This run uses the ASAP7 PDK with modified .lib files. The gates' delay, capacitance and power values were changed, so the results differ from those of the original ASAP7. The other PDK files (.lef, .gds, wire RC) are unchanged.

**config.mk**
```make
export PLATFORM = asap7
export DESIGN_NAME = ex_stage_muldiv
export DESIGN_NICKNAME = d
export VERILOG_FILES = /design/src/rtl/ex_stage_muldiv.sv
export SDC_FILE = /design/constraint.sdc
export NUM_CORES = 2
export LEC_CHECK = 0
export ABC_AREA = 0
export BUFFER_PORTS_ARGS = -buffer_cell BUFx4_ASAP7_75t_R
export CORE_ASPECT_RATIO = 1.2
export CORE_UTILIZATION = 40
export CORNER = TC
export DETAILED_ROUTE_END_ITERATION = 16
export GPL_ROUTABILITY_DRIVEN = 0
export PLACE_DENSITY = 0.59
export SYNTH_ARGS = -nofsm -noshare
export SYNTH_HDL_FRONTEND = slang
export SYNTH_SLANG_ARGS = --single-unit
export TC_NLDM_LIB_FILES = /design/modified/asap7sc7p5t_AO_RVT_TT_nldm_211120.lib /design/modified/asap7sc7p5t_INVBUF_RVT_TT_nldm_220122.lib /design/modified/asap7sc7p5t_OA_RVT_TT_nldm_211120.lib /design/modified/asap7sc7p5t_SIMPLE_RVT_TT_nldm_211120.lib /design/modified/asap7sc7p5t_SEQ_RVT_TT_nldm_220123.lib
```
**constraint.sdc**
```tcl
# times in ps, capacitances in fF
create_clock -name clk -period 1660 [get_ports clk]
set_input_delay 83 -clock clk [delete_from_list [all_inputs] [get_ports clk]]
set_output_delay 83 -clock clk [all_outputs]
set_load 2 [all_outputs]
```
**src/rtl/ex_stage_muldiv.sv**
```systemverilog
// RV32IM execute stage: single-cycle ALU plus an iterative radix-2 mul/div unit,
// with results registered into the EX/MEM boundary behind a valid/ready handshake.
module ex_stage_muldiv #(
    parameter int XLEN     = 32,
    parameter int MD_STEPS = 32
) (
    input  logic            clk,
    input  logic            arstn,
    input  logic            flush,
    input  logic            in_valid,
    output logic            in_ready,
    input  logic [4:0]      alu_op,
    input  logic [XLEN-1:0] operand_a,
    input  logic [XLEN-1:0] operand_b,
    input  logic [4:0]      rd_addr,
    input  logic            rd_write_en,
    input  logic [1:0]      dest_sel,
    input  logic [XLEN-1:0] pc,
    output logic            out_valid,
    input  logic            out_ready,
    output logic [XLEN-1:0] out_result,
    output logic [4:0]      out_rd_addr,
    output logic            out_rd_write_en,
    output logic [1:0]      out_dest_sel,
    output logic [XLEN-1:0] out_pc
);

    localparam logic [4:0] LAST_STEP = 5'(MD_STEPS - 1);
    localparam logic [4:0] OP_MUL    = 5'd10;
    localparam logic [4:0] OP_MULH   = 5'd11;
    localparam logic [4:0] OP_MULHSU = 5'd12;
    localparam logic [4:0] OP_MULHU  = 5'd13;
    localparam logic [4:0] OP_DIV    = 5'd14;
    localparam logic [4:0] OP_DIVU   = 5'd15;
    localparam logic [4:0] OP_REM    = 5'd16;
    localparam logic [4:0] OP_REMU   = 5'd17;

    typedef enum logic {S_IDLE, S_BUSY} state_t;

    state_t          state_q, state_d;
    logic [4:0]      cnt_q, cnt_d, op_q, op_d, rd_q, rd_d;
    logic            neg_q, neg_d, we_q, we_d;
    logic [1:0]      dsel_q, dsel_d;
    logic [XLEN-1:0] hi_q, hi_d, lo_q, lo_d, b_q, b_d, pc_q, pc_d;
    logic            out_valid_q, out_valid_d, out_we_q, out_we_d;
    logic [XLEN-1:0] out_result_q, out_result_d, out_pc_q, out_pc_d;
    logic [4:0]      out_rd_q, out_rd_d;
    logic [1:0]      out_dsel_q, out_dsel_d;

    // Handshake: a transfer happens on a rising edge where valid && ready are both high.
    // in_ready never depends on in_valid; out_valid, once high, holds its data until out_ready.
    logic accept;
    assign in_ready = (state_q == S_IDLE) && (!out_valid_q || out_ready) && !flush;
    assign accept   = in_valid && in_ready;

    logic            is_m, is_div, is_rem, a_signed, b_signed, a_neg, b_neg, res_neg;
    logic            div_zero, div_ovf, fast;
    logic [XLEN-1:0] a_mag, b_mag, fast_res, alu_res;

    always_comb begin
        is_m     = (alu_op >= OP_MUL) && (alu_op <= OP_REMU);
        is_div   = (alu_op >= OP_DIV) && (alu_op <= OP_REMU);
        is_rem   = (alu_op == OP_REM) || (alu_op == OP_REMU);
        a_signed = (alu_op == OP_MUL) || (alu_op == OP_MULH) || (alu_op == OP_MULHSU)
                || (alu_op == OP_DIV) || (alu_op == OP_REM);
        b_signed = (alu_op == OP_MUL) || (alu_op == OP_MULH)
                || (alu_op == OP_DIV) || (alu_op == OP_REM);
        a_neg    = a_signed && operand_a[XLEN-1];
        b_neg    = b_signed && operand_b[XLEN-1];
        a_mag    = a_neg ? -operand_a : operand_a;
        b_mag    = b_neg ? -operand_b : operand_b;
        // Remainder follows the dividend; quotient and product follow the xor of signs.
        res_neg  = is_rem ? a_neg : (a_neg ^ b_neg);
        div_zero = is_div && (operand_b == '0);
        div_ovf  = ((alu_op == OP_DIV) || (alu_op == OP_REM))
                && (operand_a == {1'b1, {(XLEN-1){1'b0}}}) && (operand_b == '1);
        fast     = div_zero || div_ovf;
        if (div_zero) fast_res = is_rem ? operand_a : '1;
        else          fast_res = is_rem ? '0 : {1'b1, {(XLEN-1){1'b0}}};
    end

    always_comb begin
        case (alu_op)
            5'd0:    alu_res = operand_a + operand_b;
            5'd1:    alu_res = operand_a - operand_b;
            5'd2:    alu_res = operand_a << operand_b[4:0];
            5'd3:    alu_res = {{(XLEN-1){1'b0}}, $signed(operand_a) < $signed(operand_b)};
            5'd4:    alu_res = {{(XLEN-1){1'b0}}, operand_a < operand_b};
            5'd5:    alu_res = operand_a ^ operand_b;
            5'd6:    alu_res = operand_a >> operand_b[4:0];
            5'd7:    alu_res = $signed(operand_a) >>> operand_b[4:0];
            5'd8:    alu_res = operand_a | operand_b;
            5'd9:    alu_res = operand_a & operand_b;
            default: alu_res = '0;
        endcase
    end

    // One iteration: mul keeps {acc, multiplier} in {hi, lo}; div keeps {remainder, dividend}.
    logic [XLEN:0]     mul_sum, div_shl, div_diff;
    logic [XLEN-1:0]   step_hi, step_lo, quo, rem, md_res;
    logic [2*XLEN-1:0] prod_s;

    always_comb begin
        mul_sum  = {1'b0, hi_q} + (lo_q[0] ? {1'b0, b_q} : '0);
        div_shl  = {hi_q, lo_q[XLEN-1]};
        div_diff = div_shl - {1'b0, b_q};
        if (op_q <= OP_MULHU) begin
            step_hi = mul_sum[XLEN:1];
            step_lo = {mul_sum[0], lo_q[XLEN-1:1]};
        end else begin
            step_hi = div_diff[XLEN] ? div_shl[XLEN-1:0] : div_diff[XLEN-1:0];
            step_lo = {lo_q[XLEN-2:0], !div_diff[XLEN]};
        end
        prod_s = neg_q ? -{step_hi, step_lo} : {step_hi, step_lo};
        quo    = neg_q ? -step_lo : step_lo;
        rem    = neg_q ? -step_hi : step_hi;
        case (op_q)
            OP_MUL:                       md_res = prod_s[XLEN-1:0];
            OP_MULH, OP_MULHSU, OP_MULHU: md_res = prod_s[2*XLEN-1:XLEN];
            OP_DIV, OP_DIVU:              md_res = quo;
            default:                      md_res = rem;
        endcase
    end

    always_comb begin
        state_d      = state_q;
        cnt_d        = cnt_q;
        op_d         = op_q;
        neg_d        = neg_q;
        hi_d         = hi_q;
        lo_d         = lo_q;
        b_d          = b_q;
        rd_d         = rd_q;
        we_d         = we_q;
        dsel_d       = dsel_q;
        pc_d         = pc_q;
        out_valid_d  = out_valid_q && !out_ready;
        out_result_d = out_result_q;
        out_rd_d     = out_rd_q;
        out_we_d     = out_we_q;
        out_dsel_d   = out_dsel_q;
        out_pc_d     = out_pc_q;
        case (state_q)
            S_IDLE: begin
                if (accept && (!is_m || fast)) begin
                    out_valid_d  = 1'b1;
                    out_result_d = is_m ? fast_res : alu_res;
                    out_rd_d     = rd_addr;
                    out_we_d     = rd_write_en;
                    out_dsel_d   = dest_sel;
                    out_pc_d     = pc;
                end else if (accept) begin
                    state_d = S_BUSY;
                    cnt_d   = '0;
                    op_d    = alu_op;
                    neg_d   = res_neg;
                    hi_d    = '0;
                    lo_d    = is_div ? a_mag : b_mag;
                    b_d     = is_div ? b_mag : a_mag;
                    rd_d    = rd_addr;
                    we_d    = rd_write_en;
                    dsel_d  = dest_sel;
                    pc_d    = pc;
                end
            end
            S_BUSY: begin
                hi_d  = step_hi;
                lo_d  = step_lo;
                cnt_d = cnt_q + 5'd1;
                if (cnt_q == LAST_STEP) begin
                    state_d      = S_IDLE;
                    cnt_d        = '0;
                    out_valid_d  = 1'b1;
                    out_result_d = md_res;
                    out_rd_d     = rd_q;
                    out_we_d     = we_q;
                    out_dsel_d   = dsel_q;
                    out_pc_d     = pc_q;
                end
            end
            default: state_d = S_IDLE;
        endcase
        if (flush) begin
            state_d     = S_IDLE;
            cnt_d       = '0;
            out_valid_d = 1'b0;
        end
    end

    always_ff @(posedge clk or negedge arstn) begin
        if (!arstn) begin
            state_q      <= S_IDLE;
            cnt_q        <= '0;
            op_q         <= '0;
            neg_q        <= 1'b0;
            hi_q         <= '0;
            lo_q         <= '0;
            b_q          <= '0;
            rd_q         <= '0;
            we_q         <= 1'b0;
            dsel_q       <= '0;
            pc_q         <= '0;
            out_valid_q  <= 1'b0;
            out_result_q <= '0;
            out_rd_q     <= '0;
            out_we_q     <= 1'b0;
            out_dsel_q   <= '0;
            out_pc_q     <= '0;
        end else begin
            state_q      <= state_d;
            cnt_q        <= cnt_d;
            op_q         <= op_d;
            neg_q        <= neg_d;
            hi_q         <= hi_d;
            lo_q         <= lo_d;
            b_q          <= b_d;
            rd_q         <= rd_d;
            we_q         <= we_d;
            dsel_q       <= dsel_d;
            pc_q         <= pc_d;
            out_valid_q  <= out_valid_d;
            out_result_q <= out_result_d;
            out_rd_q     <= out_rd_d;
            out_we_q     <= out_we_d;
            out_dsel_q   <= out_dsel_d;
            out_pc_q     <= out_pc_d;
        end
    end

    assign out_valid       = out_valid_q;
    assign out_result      = out_result_q;
    assign out_rd_addr     = out_rd_q;
    assign out_rd_write_en = out_we_q;
    assign out_dest_sel    = out_dsel_q;
    assign out_pc          = out_pc_q;

endmodule

```
**asap7_excerpts/config.mk**
```make
# Some lines of asap7/config.mk
# A value set with ?= is a default, which the design's own settings replace.
export DONT_USE_CELLS          = *x1p*_ASAP7* *xp*_ASAP7*
export DONT_USE_CELLS          += SDF* ICG*
export PLACE_DENSITY ?= 0.60
export MIN_ROUTING_LAYER       ?= M2
export MIN_CLK_ROUTING_LAYER   ?= M4
export MAX_ROUTING_LAYER       ?= M7
```
**asap7_excerpts/tech.lef**
```lef
# Some lines of asap7/lef/asap7_tech_1x_201209.lef
LAYER M2
  TYPE ROUTING ;
  DIRECTION HORIZONTAL ;
  WIDTH 0.018 ;
  PITCH 0.045 0.036 ;
END M2
LAYER M3
  TYPE ROUTING ;
  DIRECTION VERTICAL ;
  PITCH 0.036 ;
  WIDTH 0.018 ;
END M3
LAYER M4
  TYPE ROUTING ;
  DIRECTION HORIZONTAL ;
  PITCH 0.048 ;
  WIDTH 0.024 ;
END M4
LAYER M5
  TYPE ROUTING ;
  DIRECTION VERTICAL ;
  PITCH 0.048 ;
  WIDTH 0.024 ;
END M5
LAYER M6
  TYPE ROUTING ;
  DIRECTION HORIZONTAL ;
  PITCH 0.064 ;
  WIDTH 0.032 ;
END M6
LAYER M7
  TYPE ROUTING ;
  DIRECTION VERTICAL ;
  PITCH 0.064 ;
  WIDTH 0.032 ;
  TYPE ROUTING ;
  DIRECTION VERTICAL ;
END M7
# Some lines of asap7/lef/asap7sc7p5t_28_R_1x_220121a.lef
SITE asap7sc7p5t
  CLASS CORE ;
  SIZE 0.054 BY 0.270 ;
END asap7sc7p5t
```
**asap7_excerpts/setRC.tcl**
```tcl
# Some lines of asap7/setRC.tcl
# Resistance in kohm and capacitance in fF, per um of wire. Final timing uses extracted values instead.
set_layer_rc -layer M2 -resistance 4.62311E-02 -capacitance 1.84542E-01
set_layer_rc -layer M3 -resistance 3.63251E-02 -capacitance 1.53955E-01
set_layer_rc -layer M4 -resistance 2.03083E-02 -capacitance 1.89434E-01
set_layer_rc -layer M5 -resistance 1.93005E-02 -capacitance 1.71593E-01
set_layer_rc -layer M6 -resistance 1.18619E-02 -capacitance 1.76146E-01
set_layer_rc -layer M7 -resistance 1.25311E-02 -capacitance 1.47030E-01
set_wire_rc -signal -resistance 3.23151E-02 -capacitance 1.73323E-01
set_wire_rc -clock -resistance 5.13971E-02 -capacitance 1.44549E-01
```
**asap7_excerpts/modified/cells.lib**
```liberty
/* Modified .lib (not the original ASAP7 values) */
/* Excerpt of the modified library that the flow read. Cells: for some kinds of gate, the type with
   the most total area after synthesis. It also covers part of the worst setup path after synthesis.
   Some of that path's arcs have their delay table, with only the index points near the path's slews
   and loads. Where several tables fit an arc's edges, the slowest sets its delay; tables that set
   no delay on this path are left out. The other tables are samples, cut to their first index
   points. Units and nominal conditions, the same in each file, are given once. Other cells,
   attributes and tables are omitted. */
/* /design/modified/asap7sc7p5t_AO_RVT_TT_nldm_211120.lib (modified) */
library (asap7sc7p5t_AO_RVT_TT_nldm_211120) {
  delay_model : table_lookup;
  capacitive_load_unit (1,ff);
  leakage_power_unit : "1pW";
  time_unit : "1ps";
  voltage_unit : "1V";
  input_threshold_pct_fall : 50;
  input_threshold_pct_rise : 50;
  nom_voltage : 0.7;
  output_threshold_pct_fall : 50;
  output_threshold_pct_rise : 50;
  slew_lower_threshold_pct_fall : 10;
  slew_lower_threshold_pct_rise : 10;
  slew_upper_threshold_pct_fall : 90;
  slew_upper_threshold_pct_rise : 90;
  lu_table_template (delay_template_7x7_x1) {
    variable_1 : input_net_transition;
    variable_2 : total_output_net_capacitance;
  }
  power_lut_template (power_template_7x7_x1) {
    variable_1 : input_transition_time;
    variable_2 : total_output_net_capacitance;
  }
  cell (AO21x1_ASAP7_75t_R) {
    area : 0.08748;
    leakage_power () {
      value : 84.9331;
    }
    pin (Y) {
      direction : output;
      function : "(A1 * A2) + (B)";
      timing () {
        related_pin : "B";
        timing_sense : positive_unate;
        timing_type : combinational;
        when : "(!A1 * A2)";
        cell_rise (delay_template_7x7_x1) {
          index_1 ("10, 20, 40");
          index_2 ("0.72, 1.44");
          values ( \
            "9.15361, 10.9771", \
            "10.905, 12.734", \
            "13.3515, 15.2096" \
          );
        }
      }
      internal_power () {
        related_pin : "B";
        when : "(!A1 * !A2)";
        rise_power (power_template_7x7_x1) {
          index_1 ("5, 10");
          index_2 ("0.72, 1.44");
          values ( \
            "0.175865, 0.182919", \
            "0.168627, 0.175282" \
          );
        }
      }
    }
    pin (A1) {
      direction : input;
      capacitance : 0.422579;
    }
    pin (A2) {
      direction : input;
      capacitance : 0.433215;
    }
    pin (B) {
      direction : input;
      capacitance : 0.43376;
    }
  }
}
/* /design/modified/asap7sc7p5t_INVBUF_RVT_TT_nldm_220122.lib (modified) */
library (asap7sc7p5t_INVBUF_RVT_TT_nldm_211120) {
  lu_table_template (delay_template_7x7_x1) {
    variable_1 : input_net_transition;
    variable_2 : total_output_net_capacitance;
  }
  cell (BUFx2_ASAP7_75t_R) {
    area : 0.0729;
    leakage_power () {
      value : 84.5841;
    }
    pin (Y) {
      direction : output;
      function : "A";
    }
    pin (A) {
      direction : input;
      capacitance : 0.523593;
    }
  }
  cell (BUFx3_ASAP7_75t_R) {
    area : 0.08748;
    pin (Y) {
      direction : output;
      function : "A";
      timing () {
        related_pin : "A";
        timing_sense : positive_unate;
        timing_type : combinational;
        cell_fall (delay_template_7x7_x1) {
          index_1 ("5, 10, 20");
          index_2 ("2.88, 5.76, 11.52, 23.04");
          values ( \
            "12.6407, 15.159, 19.6145, 28.1164", \
            "13.7795, 16.2968, 20.7675, 29.2747", \
            "16.2384, 18.7418, 23.099, 31.5984" \
          );
        }
      }
    }
    pin (A) {
      direction : input;
      capacitance : 0.616998;
    }
  }
  cell (INVx1_ASAP7_75t_R) {
    area : 0.04374;
    leakage_power () {
      value : 30.6953;
    }
    pin (Y) {
      direction : output;
      function : "!A";
      timing () {
        related_pin : "A";
        timing_sense : negative_unate;
        timing_type : combinational;
        cell_rise (delay_template_7x7_x1) {
          index_1 ("5, 10, 20");
          index_2 ("0.72, 1.44, 2.88");
          values ( \
            "5.24943, 7.47935, 11.8374", \
            "6.61151, 8.82808, 13.1578", \
            "8.81083, 11.6041, 16.0851" \
          );
        }
      }
    }
    pin (A) {
      direction : input;
      capacitance : 0.43395;
    }
  }
}
/* /design/modified/asap7sc7p5t_OA_RVT_TT_nldm_211120.lib (modified) */
library (asap7sc7p5t_OA_RVT_TT_nldm_211120) {
  lu_table_template (delay_template_7x7_x1) {
    variable_1 : input_net_transition;
    variable_2 : total_output_net_capacitance;
  }
  cell (OA211x2_ASAP7_75t_R) {
    area : 0.11664;
    pin (Y) {
      direction : output;
      function : "(A1 * B * C) + (A2 * B * C)";
      timing () {
        related_pin : "C";
        timing_sense : positive_unate;
        timing_type : combinational;
        when : "(A1 * A2 * B)";
        cell_fall (delay_template_7x7_x1) {
          index_1 ("10, 20, 40, 80");
          index_2 ("1.44, 2.88, 5.76");
          values ( \
            "22.0293, 24.354, 28.0249", \
            "23.9993, 26.3215, 29.9753", \
            "28.3712, 30.69, 34.3662", \
            "36.532, 38.8886, 42.5714" \
          );
        }
      }
    }
    pin (A1) {
      direction : input;
      capacitance : 0.517378;
    }
    pin (A2) {
      direction : input;
      capacitance : 0.547922;
    }
    pin (B) {
      direction : input;
      capacitance : 0.417441;
    }
    pin (C) {
      direction : input;
      capacitance : 0.428721;
    }
  }
  cell (OA21x2_ASAP7_75t_R) {
    area : 0.10206;
    leakage_power () {
      value : 158.262;
    }
    pin (Y) {
      direction : output;
      function : "(A1 * B) + (A2 * B)";
    }
    pin (A1) {
      direction : input;
      capacitance : 0.587965;
    }
    pin (A2) {
      direction : input;
      capacitance : 0.619984;
    }
    pin (B) {
      direction : input;
      capacitance : 0.607013;
    }
  }
}
/* /design/modified/asap7sc7p5t_SIMPLE_RVT_TT_nldm_211120.lib (modified) */
library (asap7sc7p5t_SIMPLE_RVT_TT_nldm_211120) {
  lu_table_template (delay_template_7x7_x1) {
    variable_1 : input_net_transition;
    variable_2 : total_output_net_capacitance;
  }
  power_lut_template (power_template_7x7_x1) {
    variable_1 : input_transition_time;
    variable_2 : total_output_net_capacitance;
  }
  cell (AND2x2_ASAP7_75t_R) {
    area : 0.08748;
    leakage_power () {
      value : 83.8802;
    }
    pin (Y) {
      direction : output;
      function : "(A * B)";
      timing () {
        related_pin : "A";
        timing_sense : positive_unate;
        timing_type : combinational;
        cell_fall (delay_template_7x7_x1) {
          index_1 ("10, 20, 40");
          index_2 ("1.44, 2.88");
          values ( \
            "14.3385, 16.4694", \
            "16.7769, 18.8308", \
            "21.1597, 23.2727" \
          );
        }
      }
    }
    pin (A) {
      direction : input;
      capacitance : 0.43016;
    }
    pin (B) {
      direction : input;
      capacitance : 0.468427;
    }
  }
  cell (MAJx2_ASAP7_75t_R) {
    area : 0.13122;
    leakage_power () {
      value : 133.716;
    }
    pin (Y) {
      direction : output;
      function : "(A * B) + (A * C) + (B * C)";
      timing () {
        related_pin : "A";
        timing_sense : positive_unate;
        timing_type : combinational;
        cell_rise (delay_template_7x7_x1) {
          index_1 ("5, 10");
          index_2 ("1.44, 2.88");
          values ( \
            "15.2645, 17.9732", \
            "16.3036, 19.0069" \
          );
        }
      }
    }
    pin (A) {
      direction : input;
      capacitance : 0.436261;
    }
    pin (B) {
      direction : input;
      capacitance : 0.823228;
    }
    pin (C) {
      direction : input;
      capacitance : 0.700077;
    }
  }
  cell (NAND2x1_ASAP7_75t_R) {
    area : 0.08748;
    leakage_power () {
      value : 39.2313;
    }
    pin (Y) {
      direction : output;
      function : "(!A) + (!B)";
      timing () {
        related_pin : "A";
        timing_sense : negative_unate;
        timing_type : combinational;
        cell_rise (delay_template_7x7_x1) {
          index_1 ("5, 10");
          index_2 ("0.72, 1.44, 2.88");
          values ( \
            "6.74512, 8.67185, 12.4298", \
            "7.86013, 9.8501, 13.5955" \
          );
        }
      }
    }
    pin (A) {
      direction : input;
      capacitance : 0.970379;
    }
    pin (B) {
      direction : input;
      capacitance : 0.970524;
    }
  }
  cell (NOR2x1_ASAP7_75t_R) {
    area : 0.08748;
    leakage_power () {
      value : 41.852;
    }
    pin (Y) {
      direction : output;
      function : "(!A * !B)";
      timing () {
        related_pin : "B";
        timing_sense : negative_unate;
        timing_type : combinational;
        cell_rise (delay_template_7x7_x1) {
          index_1 ("10, 20");
          index_2 ("0.72, 1.44, 2.88");
          values ( \
            "9.81058, 12.8567, 18.5561", \
            "12.4007, 15.9835, 21.8392" \
          );
        }
      }
    }
    pin (A) {
      direction : input;
      capacitance : 0.690938;
    }
    pin (B) {
      direction : input;
      capacitance : 0.701854;
    }
  }
  cell (OR3x1_ASAP7_75t_R) {
    area : 0.08748;
    leakage_power () {
      value : 71.1263;
    }
    pin (Y) {
      direction : output;
      function : "(A) + (B) + (C)";
    }
    pin (A) {
      direction : input;
      capacitance : 0.431802;
    }
    pin (B) {
      direction : input;
      capacitance : 0.403735;
    }
    pin (C) {
      direction : input;
      capacitance : 0.403944;
    }
  }
  cell (OR5x1_ASAP7_75t_R) {
    area : 0.11664;
    pin (Y) {
      direction : output;
      function : "(A) + (B) + (C) + (D) + (E)";
      timing () {
        related_pin : "D";
        timing_sense : positive_unate;
        timing_type : combinational;
        cell_fall (delay_template_7x7_x1) {
          index_1 ("10, 20, 40");
          index_2 ("2.88, 5.76, 11.52");
          values ( \
            "44.3701, 53.5145, 69.337", \
            "45.9317, 55.0623, 70.8844", \
            "48.6583, 57.7901, 73.6219" \
          );
        }
      }
    }
    pin (A) {
      direction : input;
      capacitance : 0.377163;
    }
    pin (B) {
      direction : input;
      capacitance : 0.342857;
    }
    pin (C) {
      direction : input;
      capacitance : 0.341644;
    }
    pin (D) {
      direction : input;
      capacitance : 0.342104;
    }
    pin (E) {
      direction : input;
      capacitance : 0.369339;
    }
  }
  cell (TIEHIx1_ASAP7_75t_R) {
    area : 0.04374;
    leakage_power () {
      value : 0.385807;
    }
    pin (H) {
      direction : output;
      function : "1";
    }
  }
  cell (XNOR2x2_ASAP7_75t_R) {
    area : 0.16038;
    leakage_power () {
      value : 203.422;
    }
    pin (Y) {
      direction : output;
      function : "(A * B) + (!A * !B)";
      timing () {
        related_pin : "A";
        timing_sense : positive_unate;
        timing_type : combinational;
        when : "B";
        cell_rise (delay_template_7x7_x1) {
          index_1 ("5, 10");
          index_2 ("1.44, 2.88");
          values ( \
            "23.0144, 26.8985", \
            "24.2279, 28.1114" \
          );
        }
      }
      internal_power () {
        related_pin : "B";
        when : "!A";
        rise_power (power_template_7x7_x1) {
          index_1 ("5, 10");
          index_2 ("1.44, 2.88, 5.76");
          values ( \
            "0.754124, 0.766195, 0.778056", \
            "0.748027, 0.759597, 0.771024" \
          );
        }
      }
    }
    pin (A) {
      direction : input;
      capacitance : 0.953202;
    }
    pin (B) {
      direction : input;
      capacitance : 0.921541;
    }
  }
}
/* /design/modified/asap7sc7p5t_SEQ_RVT_TT_nldm_220123.lib (modified) */
library (asap7sc7p5t_SEQ_RVT_TT_nldm_220123) {
  lu_table_template (delay_template_7x7) {
    variable_1 : input_net_transition;
    variable_2 : total_output_net_capacitance;
  }
  power_lut_template (passive_power_template_7x1) {
    variable_1 : input_transition_time;
  }
  cell (DFFASRHQNx1_ASAP7_75t_R) {
    area : 0.37908;
    leakage_power () {
      value : 248.157;
    }
    pin (QN) {
      direction : output;
      function : "IQN";
      timing () {
        related_pin : "CLK";
        timing_sense : non_unate;
        timing_type : rising_edge;
        cell_rise (delay_template_7x7) {
          index_1 ("5, 10");
          index_2 ("0.72, 1.44, 2.88");
          values ( \
            "51.7989, 57.0373, 65.6516", \
            "53.5408, 58.7776, 67.3977" \
          );
        }
      }
    }
    pin (CLK) {
      direction : input;
      capacitance : 0.435125;
      internal_power () {
        when : "(!D * !RESETN * !SETN * !QN)";
        rise_power (passive_power_template_7x1) {
          index_1 ("5, 10");
          values ( \
            "0.317747, 0.314289" \
          );
        }
      }
    }
    pin (D) {
      direction : input;
      capacitance : 0.527978;
    }
    pin (RESETN) {
      direction : input;
      capacitance : 0.695403;
    }
    pin (SETN) {
      direction : input;
      capacitance : 1.01468;
    }
    ff (IQN,IQNN) {
      clear : "!SETN";
      clocked_on : "CLK";
      next_state : "!D";
      preset : "!RESETN";
    }
  }
}
```
# results with the modified .lib
* After elaboration in Yosys (flattened, before gate mapping) *
Cells that the tools add are included.

word-level totals
  logic and storage cells = 161
  flip-flop bits (word level) = 221
  output and inout bits = 74

cells by class
  equal/unequal tests = 30
  muxes and demuxes = 53
  reductions and logical operators = 36
  shift operators = 3
  bitwise operators = 6
  add/subtract/negate cells = 10
  $lt $le $gt $ge = 6

operators by type and width
  kind                                           number
  two-way mux 32 bit                             22
  one-hot mux 32 bit (10 select lines)           1
  one-hot mux 32 bit (2 select lines)            4
  negation 32 bit                                4
  one-hot mux 32 bit (3 select lines)            1
  == test 32 bit, second input constant          2
  < comparator 32 bit                            2
  two-way mux 64 bit                             1
  negation 64 bit                                1
  == test 5 x 4 -> 1 bit, second input constant  12
  adder 32 x 32 -> 33 bit                        1
  subtractor 33 x 32 -> 33 bit                   1
  adder 32 bit                                   1
  AND 32 bit                                     1
  zero test 32 bit                               1
  bitwise OR 32 bit                              1
  left shift 32 x 5 -> 32 bit                    1
  right shift 32 x 5 -> 32 bit                   1
  >>> shifter 32 x 5 -> 32 bit                   1
  subtractor 32 bit                              1
  XOR 32 bit                                     1
  two-way mux 5 bit                              6
  == test 5 x 3 -> 1 bit, second input constant  4
  one-hot mux 5 bit (2 select lines)             2
  24 further kinds                               71

* Depth between registers and ports, before layout *
  depth after elaboration = 11
  gate-level depth with buffers = 27

* Least setup slack after synthesis *
OpenSTA, ideal clock, no wires.

  kind = input port to flip-flop
  from = input operand_b[0]
  to = register op_q[1]
  stages = 19
  path slack = 1,055.0 ps
  buffers on the path = 5
  data arrival time = 586.7 ps
  data required time = 1,641.7 ps
  cells stage by stage = BUFx3 -> OR4x1 -> OR4x1 -> OR5x1 -> OR4x1 -> OR5x1 -> OR2x2 -> OR5x1 -> OR3x1 -> OR5x1 -> OR5x1 -> OA211x2 -> BUFx3 -> AND2x2 -> BUFx2 -> BUFx2 -> NOR2x1 -> AO21x1 -> BUFx2

on the way
  cells in the longest elaborated chain, start to end = 7
  elaborated cells on any way between the ends = 9
  those cells by class = 1 x eq/ne; 1 x bitwise; 7 x reduce/logical

RTL lines
  element                                             RTL line  text
  start, declared                                     14        input logic [XLEN-1:0] operand_b,
  == test 32 bit or zero test 32 bit (tied branches)  76, 74
  logical AND 1 bit (on tied branches)                76, 74
  logical OR 1 bit *                                  77        fast = div_zero || div_ovf;
  logical OR 1 bit *                                  145       if (accept && (!is_m || fast)) begin
  logical AND 1 bit *                                 145
  inverter 1 bit (no source line) *                   -
  AND reduction 3 bit (no source line) *              -
  end signal, assigned                                212       op_q <= op_d;
  end, declared                                       41        logic [4:0] cnt_q, cnt_d, op_q, op_d, rd_q, rd_d;

Mark *: on every way between the ends. The rest lies on a longest branch, timed or not.
A chain may end at the register's enable or synchronous reset.

* Worst setup path after layout *
  from = input operand_b[1]
  to = register lo_q[11]

on the way
  cells in the longest elaborated chain, start to end = 7
  elaborated cells on any way between the ends = 15
  those cells by class = 1 x add/sub; 2 x eq/ne; 5 x mux; 7 x reduce/logical

RTL lines
  element                                                  RTL line  text
  branches (longest 7 deep; another with negation 32 bit)  -
  end signal, assigned                                     215       lo_q <= lo_d;
  end, declared                                            44        logic [XLEN-1:0] hi_q, hi_d, lo_q, lo_d, b_q, b_d, pc_q, pc_d;

Parallel ways; which one is timed is not known. The select of a mux whose other input is x is not followed.

* Use of the excerpt's cells after synthesis *
instances and area
  library cell      number  area of all instances (um2)
  DFFASRHQNx1       221     83.777
  AO21x1            556     48.639
  XNOR2x2           236     37.850
  BUFx2             494     36.013
  AND2x2            273     23.882
  OA21x2            215     21.943
  NOR2x1            242     21.170
  OA211x2           180     20.995
  NAND2x1           238     20.820
  OR3x1             171     14.959
  MAJx2             85      11.154
  INVx1             253     11.066
  OR5x1             40      4.666
  BUFx3             3       0.262
  TIEHIx1           1       0.044
  other types (27)  1,089   133.159
  all cells         4,297   490.398

* Slew, load and delay along the worst setup path after synthesis *
OpenSTA, ideal clock, no wires.

launch
  kind = input port to flip-flop
  arrival at the input port = 83.0 ps

arcs
  library cell  timing arc  edges         input slew (ps)  fanout  load capacitance (fF)  arc delay (ps)
  BUFx3         A -> Y      fall -> fall  0.0              10      5.78                   14.0
  OR4x1         C -> Y      fall -> fall  11.7             6       3.59                   39.1
  OR4x1         D -> Y      fall -> fall  25.6             4       1.87                   35.9
  OR5x1         E -> Y      fall -> fall  17.0             4       1.92                   42.2
  OR4x1         D -> Y      fall -> fall  19.2             4       1.87                   35.0
  OR5x1         E -> Y      fall -> fall  17.0             3       1.20                   39.2
  OR2x2         B -> Y      fall -> fall  15.3             2       1.30                   19.6
  OR5x1         E -> Y      fall -> fall  8.3              3       1.44                   39.0
  OR3x1         C -> Y      fall -> fall  16.7             4       1.81                   27.4
  OR5x1         E -> Y      fall -> fall  14.8             4       2.23                   43.1
  OR5x1         D -> Y      fall -> fall  20.9             7       3.02                   46.5
  OA211x2       C -> Y      fall -> fall  25.0             1       0.62                   23.8
  BUFx3         A -> Y      fall -> fall  7.3              8       4.64                   14.7
  AND2x2        A -> Y      fall -> fall  10.1             4       2.19                   15.5
  BUFx2         A -> Y      fall -> fall  8.2              10      4.64                   17.3
  BUFx2         A -> Y      fall -> fall  13.4             10      7.00                   21.3
  NOR2x1        B -> Y      fall -> rise  18.6             1       0.43                   10.6
  AO21x1        B -> Y      rise -> rise  13.8             1       0.52                   9.3
  BUFx2         A -> Y      rise -> rise  5.6              1       0.53                   10.2

end of the path
  data arrival time = 586.7 ps
  data required time = 1,641.7 ps
  path slack = 1,055.0 ps

# results with the modified .lib
==> metrics.md <==
| Metric | Value |
|---|---|
| Ant diodes | 0 |
| CP Data Arrival Time | 806 ps |
| Layout net count | 4,364 |
| CTS tree | done |
| Share of cells above drive strength 1 | 35.4% |
| Syn Inst Count | 4,297 |
| Die Ht | 40.4 um |
| GRT Resource Usage Total | 13.3% |
| Sw power | 0.691 mW |
| Clock Sinks | 221 |
| Power per cell area | 3660 nW/um2 |
| Post-CTS setup buffer count | 0 |
| Pins Over Slew Limit | 0 |
| Post-cts hold buffer count | 0 |
| PortBufs | 187 |
| Vias in the first global route | 35,400 |
| R2R cell count | 16 |
| Initial core utilization | 40.4% |
| Finished Cell Area | 501 um2 |
| Final WS setup | 892 ps |
| Max Cap Violations | 0 |
| Worst Path Required | 1697 ps |
| DRC | 0 |
| Vias per inst | 9.13 |
| Mapped Area | 490 um2 |
| Die footprint | 1370 um2 |
| Seq cells post-synth | 221 |
| Root Driver | BUFx8 |
| Comb pwr share | 72.7% |
| H-tree depth | 1 |
| CTS Buffer Depth | 3 |
| HP Class | in -> async |
| Seq pwr share | 17.8% |
| Status | completed |
| Routed WL | 15.9 mm |
| Post-DP HPWL | 12.1 mm |
| Fin crit period | 768 ps |
| Final clock skew | 6.08 ps |
| Area of placed instances | 495 um2 |
| Fmax | 1300 MHz |
| Worst-Skew Late Latency | 57 ps |
| Static Leak | 279 nW |
| Worst VDD drop | 0.00145 V |
| Synth cell types | 42 |
| Starting DRC count in detailed routing | 1,146 |
| Cts bufs inserted | 14 |
| Area Overhead vs Synth | 2.24% |
| Ys Warns | 1 |
| Seq/Total Area, Yosys | 17.1% |
| Post-route clock period utilization | 46.3% |
| First-pass GRT wire length | 22.5 mm |
| Resized cells post-CTS | 0 |
| Share of flip-flops with an asynchronous set or reset | 100% |
| Clock power frac | 9.5% |
| Worst Path Max Fanout | 96 |
| Pre-CTS WS | 864 ps |
| Avg Inst Size Synth | 0.114 um2 |
| Wire length per cell | 3.46 um |
| Core footprint | 1210 um2 |
| Net Sw Frac | 37.7% |
| Setup TNS | 0 ps |
| Die Wd | 34.0 um |
| Clk slew on worst S/H paths | 14 ps |
| Critical path class | in -> reg |
| Worst Setup End Kind | register |
| Via count | 42,100 |
| Top-Level Pins | 188 |
| Worst slew pin tran | 310 ps |
| CP startpoint kind | input pin |
| Placement Rows | 141 |
| Final count of negative-setup-slack endpoints | 0 |
| RSZ-0062 raised after global routing | false |
| Slew headroom | 3.09% |
| Final Hold Viols | 0 |
| Ys flop type | DFFASRHQNx1 |
| Int Pwr | 1.14 mW |
| Pin count of the biggest net entering global routing | 102 |
| Remaining global-route overflow | 0 |
| Antenna-violating nets left | 0 |
| Drt pass-1 iters | 7 |
[power groups by stage]
stage                     combinational [mW]  clock, mW  sequential [mW]
after global placement                  1.31          0            0.326
after global routing                    1.37      0.180            0.330
after CTS                               1.32      0.176            0.324
final                                   1.33      0.174            0.326
after floorplan                         1.24          0            0.281
after detailed placement                1.31          0            0.327
[Yosys cell counts (109+ instances only)]
| master | count | area [um2] |
|---|---|---|
| OR3x1 | 171 | 15.0 |
| AOI21x1 | 111 | 12.9 |
| NOR2x1 | 242 | 21.2 |
| AND3x1 | 206 | 18.0 |
| XNOR2x2 | 236 | 37.8 |
| INVx1 | 253 | 11.1 |
| NAND2x1 | 238 | 20.8 |
| OR2x2 | 109 | 9.54 |
| BUFx2 | 494 | 36.0 |
| OA21x2 | 215 | 21.9 |
| AO21x1 | 556 | 48.6 |
| DFFASRHQNx1 | 221 | 83.8 |
| AND2x2 | 273 | 23.9 |
| OA211x2 | 180 | 21.0 |
[cells in the final DEF, fill, tap and decap left out, drive strengths merged, types with 9 or more instances in the layout]
master and n:
NAND2 238, AO32 32, AND2 273, AO31 24, MAJ 85, OA211 180, OR4 59, AOI211 36
XNOR2 236, OR3 171, AO21 556, OA21 215, OAI22 16, TIEHI 221, INV 256, AO221 64
OR5 40, DFFASRHQN 221, NOR3 15, XOR2 68, AND3 206, AO22 39, OA22 47, OR2 109
AOI21 111, OAI21 106, BUF 229, NAND3 9, AND4 67, AO211 12, NOR2 242, AND5 30
[final cells by class]
type | instances | area [um2]
Timing Repair Buffer | 210 | 21.3
Tie cell | 221 | 9.67
Inverter | 253 | 11.1
Clock buffer | 19 | 5.51
Tap cell | 353 | 10.3
Multi-Input combinational cell | 3325 | 359
Sequential cell | 221 | 83.8
Fill cell | 6460 | 714
Clock inverter | 4 | 0.554
[layer usage]
| layer | global-route usage [%] | vias to the layer above | wire length (um) |
|---|---|---|---|
| M1 | - | 14900 | - |
| M2 | 29.2 | 23800 | 5480 |
| M3 | 29.5 | 2960 | 8300 |
| M4 | 2.30 | 379 | 1530 |
| M5 | 2.91 | 17 | 580 |
| M6 | 0.00895 | 16 | 3 |
| M7 | 0.231 | - | 30 |
[critical path: stages]
cell and delay, ps:
BUFx4 45, OR4x1 52, OR4x1 40, OR5x1 46, OR4x1 39, OR5x1 44
OR2x2 21, OR5x1 44, OR3x1 29, OR5x1 45, OR5x1 54, OA211x2 33
AND2x2 60, BUFx3 59, OR3x1 37, OAI21x1 5, AO21x1 10
[stage by stage]
step                std cells  total power [mW]  utilization (%)  hold slack (ps)
finish                   4606              1.83             41.3             28.5
global route             4606              1.88             41.3             27.6
CTS                      4606              1.82             41.3             27.5
detailed placement       4583              1.64             40.8             49.7
global placement         4583              1.64             40.8             50.2
floorplan                4517              1.53                -             48.3
[kinds of logic (layout without fill, tap and decap cells)]
| family | count (synthesis) | in the layout | synth area share (%) |
|---|---|---|---|
| AOI/OAI and AO/OA | 1473 | 1473 | 33.7 |
| and+or+nand+nor | 1459 | 1459 | 27.2 |
| xor gates and xnor gates | 304 | 304 | 9.94 |
| adders and majority gates | 89 | 89 | 2.44 |
| DFF | 221 | 221 | 17.1 |
| other | 1 | 221 | 0.00892 |
| buffers and inverters | 750 | 486 | 9.65 |
[path summary, 6_finish.rpt]
check                        startpoint              to  slack [ps]
max                        operand_b[1]        lo_q[11]         892
min                               arstn         hi_q[9]          29
max reg2reg                     lo_q[0]  out_result[26]        1000
min reg2reg                  out_pc[22]      out_pc[22]          49
max in group asynchronous         arstn        hi_q[27]        1429
min in group clk                  flush        cnt_q[0]          33
[sequential cells by signal (all words and copies together) (netlist names)]
register,cells
rd_q,5
dsel_q,2
op_q,5
out_pc,32
hi_q,32
we_q,1
state_q,1
b_q,32
lo_q,32
out_result,32
out_dest_sel,2
out_valid,1
out_rd_addr,5
pc_q,32
cnt_q,5
neg_q,1
out_rd_write_en,1
Note: power is estimated with default switching activity, not from simulation.
